<file path="src/rtl/pop_rank_streamer.sv">
// Streams the first KEEP entries of a captured rank-ordered index list over valid/ready.
// Optional permutation checking is built when POP_RANK_PERMUTATION_CHECK_EN is defined.
module pop_rank_streamer #(
   parameter int POP_SIZE = 50,
   parameter int IDX_W    = 6,
   parameter int KEEP     = 50
) (
   input  logic                      clk,
   input  logic                      rst_n,
   input  logic                      start,
   input  logic [POP_SIZE*IDX_W-1:0] sorted,
   output logic                      out_valid,
   input  logic                      out_ready,
   output logic [IDX_W-1:0]          out_index,
   output logic [IDX_W-1:0]          out_rank,
   output logic                      out_last,
   output logic                      busy,
   output logic                      done,
   output logic                      err
);

   // state  | meaning
   // IDLE   | waiting for start; capture on start=1
   // STREAM | presenting captured[rank], advancing on each transfer
   // DONE   | all KEEP ranks sent; waits for start=0 before rearming
   typedef enum logic [1:0] {S_IDLE, S_STREAM, S_DONE} state_t;

   localparam logic [IDX_W-1:0] LAST_RANK = IDX_W'(KEEP - 1);

   state_t                    r_state;
   state_t                    w_next;
   logic [POP_SIZE*IDX_W-1:0] r_capture;
   logic [IDX_W-1:0]          r_rank;
   logic [IDX_W-1:0]          w_sel;
   logic                      w_capture;
   logic                      w_xfer;
   logic                      w_last;

   assign w_sel  = r_capture[IDX_W*r_rank +: IDX_W];
   assign w_last = (r_rank == LAST_RANK);
   assign w_xfer = (r_state == S_STREAM) && out_ready;

   always_ff @(posedge clk) begin
      if (!rst_n) r_state <= S_IDLE;
      else        r_state <= w_next;
   end

   always_comb begin
      w_next    = r_state;
      w_capture = 1'b0;
      busy      = 1'b0;
      done      = 1'b0;
      out_valid = 1'b0;
      out_last  = 1'b0;
      out_index = '0;
      out_rank  = '0;
      case (r_state)
         S_IDLE: begin
            if (start) begin
               w_capture = 1'b1;
               w_next    = S_STREAM;
            end
         end
         S_STREAM: begin
            busy      = 1'b1;
            out_valid = 1'b1;
            out_index = w_sel;
            out_rank  = r_rank;
            out_last  = w_last;
            if (w_xfer && w_last) w_next = S_DONE;
         end
         S_DONE: begin
            done = 1'b1;
            if (!start) w_next = S_IDLE;
         end
         default: w_next = S_IDLE;
      endcase
   end

   always_ff @(posedge clk) begin
      if (!rst_n) begin
         r_capture <= '0;
         r_rank    <= '0;
      end else if (w_capture) begin
         r_capture <= sorted;
         r_rank    <= '0;
      end else if (w_xfer && !w_last) begin
         r_rank <= r_rank + 1'b1;
      end
   end

`ifdef POP_RANK_PERMUTATION_CHECK_EN
   logic [POP_SIZE-1:0] r_seen;
   logic                r_err;
   logic                w_oob;

   assign w_oob = (int'(w_sel) >= POP_SIZE);

   // Out-of-range indices flag the error but leave the bitmap untouched.
   always_ff @(posedge clk) begin
      if (!rst_n) begin
         r_seen <= '0;
         r_err  <= 1'b0;
      end else if (w_capture) begin
         r_seen <= '0;
         r_err  <= 1'b0;
      end else if (w_xfer) begin
         if (w_oob) begin
            r_err <= 1'b1;
         end else begin
            if (r_seen[w_sel]) r_err <= 1'b1;
            r_seen[w_sel] <= 1'b1;
         end
      end
   end

   assign err = r_err;
`else
   assign err = 1'b0;
`endif

endmodule

</file>
<file path="config.mk">
export PLATFORM = ihp-sg13g2
export DESIGN_NAME = pop_rank_streamer
export DESIGN_NICKNAME = d
export VERILOG_FILES = /design/src/rtl/pop_rank_streamer.sv
export SDC_FILE = /design/constraint.sdc
export NUM_CORES = 1
export LEC_CHECK = 0
export BUFFER_PORTS_ARGS = -buffer_cell sg13g2_buf_4
export CAP_MARGIN = 20
export CORE_UTILIZATION = 50
export DETAILED_ROUTE_END_ITERATION = 10
export PLACE_DENSITY = 0.79
export SYNTH_ARGS = -nofsm -noshare
export SYNTH_HDL_FRONTEND = slang
export SYNTH_SLANG_ARGS = --single-unit
</file>
<file path="constraint.sdc">
create_clock -name clk -period 1.2 [get_ports clk]
set_input_delay 0.18 -clock clk [delete_from_list [all_inputs] [get_ports clk]]
set_output_delay 0.18 -clock clk [all_outputs]
set_load 0.1 [all_outputs]
</file>
==> metrics.md, run 1 <==
| Metric | Value |
|---|---|
| Status | `complete, but fails checks` |
| Violated checks | `negative setup slack` |
| Worst Path Required | `1.02 ns` |
| Final Non-Filler Cells | `2247` |
| Detail Route Antenna Nets | `0` |
| DRT Pass-1 Iters | `5` |
| RSZ-0062 raised after global routing | `true` |
| Setup Skew | `about 0.0094 ns` |
| # diodes | `0` |
| Endpoints failing setup | `18` |
| Final hold slack | `0.0730 ns` |
| Arr. time, crit path | `1.72 ns` |
| Ys Warns | `1` |
| Site Rows | `63` |
| Multi-input gate area | `12700 µm²` |
| Most frequent cells in the layout | `mux2_1 (317), buf_4 (315), and2_1 (309), tiehi (308), dfrbpq_1 (304)` |
| CP Capture Type | `primary output` |
| Metal2 WL | `37.2 mm` |
| IO Port Bufs | `between 300 and 400` |
| Hold endpoint | `r_capture[34]` |
| Detailed placement HPWL | `57.1 mm` |
| Drt total wl | `~72 mm` |
| Clock sink count | `308` |
| Dpl cell area | `38400 µm²` |
| Relative slew slack | `between 90% and 100%` |
| DRT iter0 DRCs | `between 500 and 600` |
| GRT Total Usage | `11.8%` |
| Crit-path max FO | `8` |
| GRT overflow | `0` |
| Endpoints failing hold | `0` |
| Core Area | `a little under 60000 µm²` |
| CTS tree | `built` |
| Post-CTS Hold Fix Bufs | `0` |
| Vias | `12100` |
| Syn Area/Cell | `23.4 µm²` |
| CP startpoint kind | `flip-flop` |
| Mapped Cells | `about 1300` |
| Hold depth | `2` |
| Die Span Y | `about 280 µm` |
| Reg area | `15100 µm²` |
| Max Root-Sink Buffers | `3` |
| Max-fanout violation count | `0` |
| Yosys reg bits | `308` |
| Nets | `2551` |
| Yosys top cell area share | `51.2%` |
| Vias in the first global route | `13200` |
| Reg2reg start | `r_rank[1]` |
| H-tree Lvls | `3` |
| Largest cells by area after synthesis | `dfrbpq_1 (51%), mux2_1 (20%), and2_1 (9.6%)` |
| Total negative slack | `-5.61 ns` |
| Final Cycle Share | `158%` |
| Crit path kind | `flip-flop to primary output` |
| Pin count of the biggest net entering global routing | `9` |
| Fillers | `around 2300` |
| Via/cell ratio | `between 5 and 6` |
| Final GP Congestion | `between 0.5 and 0.6` |
| Inst Count DP | `around 2200` |
| Hold Path Class | `input pin to flip-flop` |
| Top Ports | `321` |
| Final setup margin | `-0.697 ns` |
| Well Taps | `0` |
| Worst slew pin tran | `about 0.24 ns` |
| Die Area | `77100 µm²` |
| Mapped cell area | `29500 µm²` |
| Hold Startpoint | `rst_n` |
| Commonest non-fill, non-tap cell in the layout | `mux2_1` |
| Fin. max-slew vios | `0` |
| Layout Utilization | `72.9%` |
| Worst-Skew Late Latency | `0.31 ns` |
| Overall power | `26.6 mW` |
| Main synth FF type | `dfrbpq_1` |
| Reg2reg setup slack | `-0.13 ns` |
| Cell depth of the worst flop-to-flop path | `10` |
| Largest area contributor in the netlist | `dfrbpq_1` |
| Final min period | `1.90 ns` |
| Share of cells above drive strength 1 | `approximately 24%` |
| Area delta synth->final | `42.9%` |
| Post-synthesis cell type count | `34` |
| WL/cell | `31.9 µm` |
| Max VDD drop | `10300 µV` |
| Initial antenna violation count | `0` |
| Max-cap viol count | `0` |
| Post-Place Setup Slack | `-0.506 ns` |
| Pwr/cell area | `around 630 nW/µm²` |
| Initial Util | `roughly 51%` |
| Metal4 WL | `2.56 mm` |
| Fmax | `between 500 and 600 MHz` |
| Sequential element share of the synthesized area | `51.2%` |
| Critical R2R Capture | `r_state[0]` |
| First-pass GRT wire length | `102 mm` |
| Clock root cell | `buf_8` |
| Die X | `278 µm` |
| Routed wl Metal3 | `31.9 mm` |
| TritonCTS buffer count | `48` |
| Post-route DRC | `0` |
| Leakage power total | `1390 nW` |
| Post-route cell area | `~42000 µm²` |
| Worst-path clk slew | `roughly 0.030 ns` |
==> per-layer routing <==
metal | track usage [%] | up-vias | share of wire, %
Metal1 | - | 6410 | -
Metal2 | 28.3 | 5458 | 52
Metal3 | 19.0 | 257 | 44
Metal4 | 0.580 | 6 | 3.6
Metal5 | 0 | - | 0.042
==> flip-flops by register name, summed over array words and instances (netlist names) <==
name,flops
r_rank,6
r_capture,300
r_state,2
==> area by class of cell <==
cell class | instances | share of cell area (%)
Sequential cell | 308 | 35.9
Multi-Input combinational cell | 841 | 30.2
Timing Repair Buffer | 731 | 23.6
Tie cell | 309 | 5.33
Clock buffer | 49 | 4.81
Inverter | 8 | 0.198
Clock inverter | 1 | 0.0259
==> synthesized netlist by cell type, types with 4 or more instances <==
master / count
a21oi_1: 11
a221oi_1: 9
a22oi_1: 9
and2_1: 311
buf_1: 38
buf_16: 6
buf_2: 10
buf_4: 4
buf_8: 42
dfrbpq_1: 308
inv_1: 6
mux2_1: 319
mux4_1: 70
nand2_1: 19
nand2b_1: 17
nand3_1: 5
nor2_1: 15
nor2b_1: 13
nor3_1: 8
o21ai_1: 20
==> how the worst max path moves through the flow <==
stage | to | slack [ns] | depth (start not counted) | start
CTS | out_index[3] | -0.73 | 9 | r_rank[0]
finish | out_index[2] | -0.70 | 10 | r_rank[0]
global route | out_index[1] | -0.82 | 8 | r_rank[0]
global placement | out_index[2] | -0.48 | 9 | r_rank[0]
detailed placement | out_index[2] | -0.51 | 9 | r_rank[0]
floorplan | out_index[4] | -0.84 | 5 | r_state[1]
==> report_power, final <==
part           internal, mW  switching, mW  total [mW]
registers              14.7          0.271        14.9
clock network          5.39           3.02        8.40
logic                  2.15           1.14        3.29
==> timing repair <==
| item | 4_1_cts | 5_1_grt |
|---|---|---|
| pin swaps | 16 | 20 |
| cloned | 0 | 0 |
| setup buffers | 9 | 24 |
| resized for setup | 61 | 109 |
| endpoints found under the setup margin | 185 | 256 |
==> kinds of logic after synthesis <==
kind of cell | after synthesis | synth area share, %
flops | 308 | 51.2
buf+inv | 108 | 5.90
simple gates | 399 | 12.2
mux | 389 | 28.7
compound gates | 50 | 1.77
xor+xnor | 3 | 0.148
other cells | 2 | 0.0493
==> critical path, cell delays in order (launching register included) <==
cell and delay, ns:
dfrbpq_2 0.20, buf_8 0.09, buf_1 0.13, buf_4 0.16, mux4_1 0.15, a221oi_1 0.16
a21oi_1 0.11, o21ai_1 0.06, o21ai_1 0.12, buf_2 0.11, buf_8 0.10
(Power assumes the default switching activity.)
==> run 2: changes to the inputs <==
HOLD_SLACK_MARGIN = 0.15   (was not set)
==> metrics.md, run 2 (synthesis gave the netlist of run 1 again) <==
| Metric | Value |
|---|---|
| Total negative slack | `-6.92 ns` |
| Final hold slack | `0.393 ns` |
| Worst slew pin tran | `0.282 ns` |
| Hold depth | `2` |
| Critical R2R Capture | `r_state[0]` |
| Post-route cell area | `47900 µm²` |
| Crit-path max FO | `8` |
| Max-cap viol count | `0` |
| Reg area | `15100 µm²` |
| Layout Utilization | `83.0%` |
| CP startpoint kind | `flip-flop` |
| Fmax | `502 MHz` |
| Share of cells above drive strength 1 | `21.9%` |
| Final min period | `approximately 2 ns` |
| Area delta synth->final | `62.7%` |
| Via/cell ratio | `5.98` |
| Initial antenna violation count | `0` |
| Die Span Y | `278 µm` |
| DRT Pass-1 Iters | `7` |
| Well Taps | `0` |
| Cell depth of the worst flop-to-flop path | `11` |
| CTS tree | `built` |
| Metal4 WL | `slightly below 10 mm` |
| Endpoints failing setup | `49` |
| Most frequent cells in the layout | `mux2_1 (317), buf_4 (314), tiehi (308), and2_1 (304)` |
| Arr. time, crit path | `around 1.8 ns` |
| Hold endpoint | `r_capture[96]` |
| GRT Total Usage | `15.0%` |
| IO Port Bufs | `roughly 320` |
| Hold Path Class | `flip-flop to flip-flop` |
| Reg2reg start | `r_rank[1]` |
| Worst Path Required | `1.02 ns` |
| GRT overflow | `0` |
| Pin count of the biggest net entering global routing | `9` |
| Pwr/cell area | `582 nW/µm²` |
| TritonCTS buffer count | `48` |
| Fillers | `between 1500 and 2000` |
| Top Registers | `r_capture x300, r_rank x6, r_state x2` |
| Die Area | `77100 µm²` |
| Detail Route Antenna Nets | `0` |
| Hold Startpoint | `r_capture[96]` |
| Largest register FFs | `300` |
| Vias in the first global route | `roughly 15000` |
| Post-route DRC | `0` |
| Max Root-Sink Buffers | `3` |
| Origin of the worst setup path | `r_rank[0]` |
| Final setup margin | `-0.792 ns` |
| Max VDD drop | `approximately 27000 µV` |
| H-tree Lvls | `3` |
| Post-Place Setup Slack | `-0.506 ns` |
| Commonest non-fill, non-tap cell in the layout | `mux2_1` |
| Routed wl Metal3 | `36.1 mm` |
| Final GP Congestion | `between 0.5 and 0.6` |
| Violated checks | `negative setup slack` |
| Metal2 WL | `50.9 mm` |
| Drt total wl | `97.0 mm` |
| Die X | `278 µm` |
| Max Used Layer | `Metal5` |
| Relative slew slack | `between 80% and 90%` |
| Most flops, register | `r_capture` |
| Clock sink count | `308` |
| Nets | `about 2900` |
| Leakage power total | `between 1000 and 1500 nW` |
| Setup Skew | `0.0138 ns` |
| Site Rows | `63` |
| Fin. max-slew vios | `0` |
| Vias | `15400` |
| WL/cell | `about 38 µm` |
| Detailed placement HPWL | `57.1 mm` |
| Multi-input gate area | `12700 µm²` |
| Endpoints failing hold | `0` |
| Crit path kind | `flip-flop to primary output` |
| Status | `complete, but fails checks` |
| Max-fanout violation count | `0` |
| Clock root cell | `buf_8` |
| Dpl cell area | `38400 µm²` |
| # diodes | `0` |
| CP Capture Type | `primary output` |
| Core Area | `a little under 60000 µm²` |
| Top Ports | `321` |
| First-pass GRT wire length | `128 mm` |
| RSZ-0062 raised after global routing | `true` |
| Reg2reg setup slack | `-0.21 ns` |
| Final Cycle Share | `166%` |
| Worst-Skew Late Latency | `0.32 ns` |
| Worst-path clk slew | `about 0.030 ns` |
| Initial Util | `between 50% and 60%` |
| DRT iter0 DRCs | `between 1000 and 1500` |
==> run 2: cell count changes in the layout (fill, tap and decap cells not counted), moves of 3 or more <==
cell and delta:
buf_1 +13, dlygate4sd3_1 +303, and2_2 +5, buf_16 +20, buf_8 -3, buf_2 -9, and2_1 -5
==> run 2: critical path, cell delays in order (launching register included) <==
cell and delay, ns:
dfrbpq_2 0.22, buf_8 0.10, buf_16 0.08, buf_2 0.11, mux4_1 0.28, mux2_1 0.15
mux2_1 0.15, o21ai_1 0.16, nor3_2 0.11, buf_8 0.14
==> run 2: per-stage QoR <==
step / power, mW / instances
floorplan: 16.8 / 1566
global placement: 17.9 / 2167
detailed placement: 18.0 / 2170
CTS: 27.0 / 2532
global route: 28.4 / 2570
finish: 27.9 / 2570
==> run 2: repair_timing <==
action | CTS | global route
setup buffers | 9 | 41
endpoints found under the hold margin | 301 | 0
pin swaps | 16 | 20
cloned | 0 | 0
endpoints found under the setup margin | 185 | 267
hold buffers | 303 | 0
gates resized for setup | 61 | 154
==> run 2: layout make-up <==
type                       instances  share of cell area [%]
clock inverter                     1                  0.0227
sequential                       308                    31.5
clock buffer                      49                    4.23
multi-input combinational        841                    26.6
inverter                           8                   0.208
tie                              309                    4.68
timing repair buffer            1054                    32.8
==> run 2: how the worst max path moves through the flow <==
| stage | cells after the start | end | slack, ns |
|---|---|---|---|
| floorplan | 5 | out_index[4] | -0.84 |
| global placement | 9 | out_index[2] | -0.48 |
| detailed placement | 9 | out_index[2] | -0.51 |
| CTS | 9 | out_index[3] | -0.73 |
| global route | 9 | out_index[1] | -0.88 |
| finish | 9 | out_index[1] | -0.79 |
==> run 2: report_power, final <==
part           internal, mW  switching, mW  total (mW)
combinational          2.81           1.50        4.31
sequential             14.7          0.310        15.0
clock                  5.39           3.22        8.61
==> run 2: layer usage <==
metal | vias to the layer above | global-route usage [%]
Metal2 | 7372 | 39.9
Metal4 | 8 | 1.82
Metal3 | 937 | 20.4
Metal1 | 7061 | -
Metal5 | - | 0
==> run 3: changes to the inputs <==
HOLD_SLACK_MARGIN = 0.05   (was 0.15)
RECOVER_POWER = 50   (was not set)
SETUP_SLACK_MARGIN = 0.02   (was not set)
==> metrics.md, run 3 (synthesis gave the netlist of run 1 again) <==
| Metric | Value |
|---|---|
| Pwr/cell area | `627 nW/µm²` |
| Fin. max-slew vios | `0` |
| Detail Route Antenna Nets | `0` |
| Endpoints failing setup | `157` |
| Site Rows | `between 60 and 70` |
| Clock root cell | `buf_8` |
| Final setup margin | `-0.734 ns` |
| Final Cycle Share | `161%` |
| Max Root-Sink Buffers | `3` |
| Worst-path clk slew | `0.03 ns` |
| First-pass GRT wire length | `103 mm` |
| Flop pwr share | `55.7%` |
| Fmax | `approximately 520 MHz` |
| Top Registers | `r_capture x300, r_rank x6, r_state x2` |
| Violated checks | `negative setup slack` |
| Metal2 WL | `38.1 mm` |
| Clock sink count | `roughly 310` |
| IO Port Bufs | `319` |
| Detailed placement HPWL | `around 57 mm` |
| Arr. time, crit path | `1.75 ns` |
| Post-route cell area | `42800 µm²` |
| Sw Ratio | `around 17%` |
| CTS tree | `built` |
| Top Ports | `321` |
| Combinational share of power | `roughly an eighth` |
| Drt total wl | `between 70 and 80 mm` |
| Commonest non-fill, non-tap cell in the layout | `mux2_1` |
| Pin count of the biggest net entering global routing | `9` |
| Crit-path max FO | `8` |
| Max-cap viol count | `0` |
| TritonCTS buffer count | `between 40 and 50` |
| Initial antenna violation count | `0` |
| Die Area | `77100 µm²` |
| Total negative slack | `-13.90 ns` |
| Overall power | `26.8 mW` |
| Clock Power Share | `31.3%` |
| DRT Pass-1 Iters | `5` |
| Max VDD drop | `15100 µV` |
| Die X | `~280 µm` |
| CP Capture Type | `primary output` |
| RSZ-0062 raised after global routing | `true` |
| Well Taps | `0` |
| Hold Path Class | `input pin to flip-flop` |
| Metal4 WL | `between 2 and 3 mm` |
| Reg2reg setup slack | `-0.14 ns` |
| Routed wl Metal3 | `32.1 mm` |
| Nets | `2566` |
| Status | `complete, but fails checks` |
| Setup Skew | `0.00702 ns` |
| Sw Pwr | `4.46 mW` |
| Inst Count DP | `2170` |
| Largest register FFs | `300` |
| Final GP Congestion | `0.578` |
| Post-route DRC | `0` |
| Internal power | `22.4 mW` |
| GRT overflow | `0` |
| Worst Path Required | `1.02 ns` |
| Die Span Y | `278 µm` |
| Final min period | `about 1.9 ns` |
| Worst-Skew Late Latency | `0.31 ns` |
| Relative slew slack | `90.3%` |
| Crit path kind | `flip-flop to primary output` |
| GRT Total Usage | `11.8%` |
| Fillers | `2233` |
| Share of cells above drive strength 1 | `24.0%` |
| Final Non-Filler Cells | `2262` |
| Dpl cell area | `38400 µm²` |
| Most flops, register | `r_capture` |
| Endpoints failing hold | `0` |
| CP startpoint kind | `flip-flop` |
| Most frequent cells in the layout | `mux2_1 (318), buf_4 (317), and2_1 (309), tiehi (308), dfrbpq_1 (305)` |
| # diodes | `0` |
| Vias | `roughly 12000` |
| DRT iter0 DRCs | `675` |
| H-tree Lvls | `3` |
| Area delta synth->final | `45.4%` |
| Layout Utilization | `between 70% and 80%` |
| Max-fanout violation count | `0` |
| Vias in the first global route | `13200` |
| Final hold slack | `0.129 ns` |
| Via/cell ratio | `around 5.4` |
| Leakage power total | `1370 nW` |
| Post-Place Setup Slack | `-0.506 ns` |
| Worst slew pin tran | `~0.24 ns` |
| WL/cell | `32.3 µm` |
| Initial Util | `51.0%` |
| Core Area | `57700 µm²` |
==> run 3: cell types whose count changed in the layout (fill, tap and decap cells not counted), sizes merged <==
cell,before,now
buf,800,794
dlygate4sd3,303,1
==> run 3: area by class of cell <==
| cell class | instances | area (µm²) | area share (%) |
|---|---|---|---|
| sequential | 308 | 15100 | 35.2 |
| inverter | 8 | 58.1 | 0.136 |
| clock buffer | 49 | 2030 | 4.73 |
| clock inverter | 1 | 10.9 | 0.0254 |
| multi-input combinational | 841 | 12700 | 29.7 |
| tie | 309 | 2240 | 5.24 |
| timing repair buffer | 746 | 10700 | 25.0 |
==> run 3: path summary, 6_finish.rpt <==
path / start / end / cells past startpoint
worst min register to register: r_capture[96] / r_capture[96] / 2
worst max register to register: r_rank[1] / r_state[0] / 10
worst min-delay path: sorted[273] / r_capture[273] / 3
worst max-delay path: r_rank[0] / out_index[2] / 10
==> run 3: critical path, cell delays in order, from the launching register on <==
cell and delay (ns):
dfrbpq_2 0.20, buf_4 0.11, buf_16 0.09, buf_16 0.08, mux4_1 0.25, a221oi_1 0.20
a21oi_1 0.11, o21ai_1 0.06, o21ai_1 0.12, buf_2 0.12, buf_8 0.10
==> run 3: repair_timing <==
action	CTS	global route
gates resized for setup	73	122
setup buffers	10	31
hold endpoints to repair	2	0
endpoints found under the setup margin	233	283
hold buffers	1	0
pin swaps	17	14
==> run 3: per-layer routing <==
layer	share of wire (%)	GRT usage, %	vias to the layer above
Metal1	-	-	6446
Metal2	52	28.5	5580
Metal3	44	19.1	282
Metal4	3.8	0.580	0
Metal5	0	0	-
==> run 3: power groups by stage <==
stage          combinational, mW  clock (mW)  sequential [mW]
6_report                    3.50        8.39             14.9
3_3_place_gp                2.88           0             15.0
5_1_grt                     3.71        8.80             15.0
3_5_place_dp                2.93           0             15.0
2_1_floorplan               1.89           0             14.9
4_1_cts                     3.07        8.42             14.9
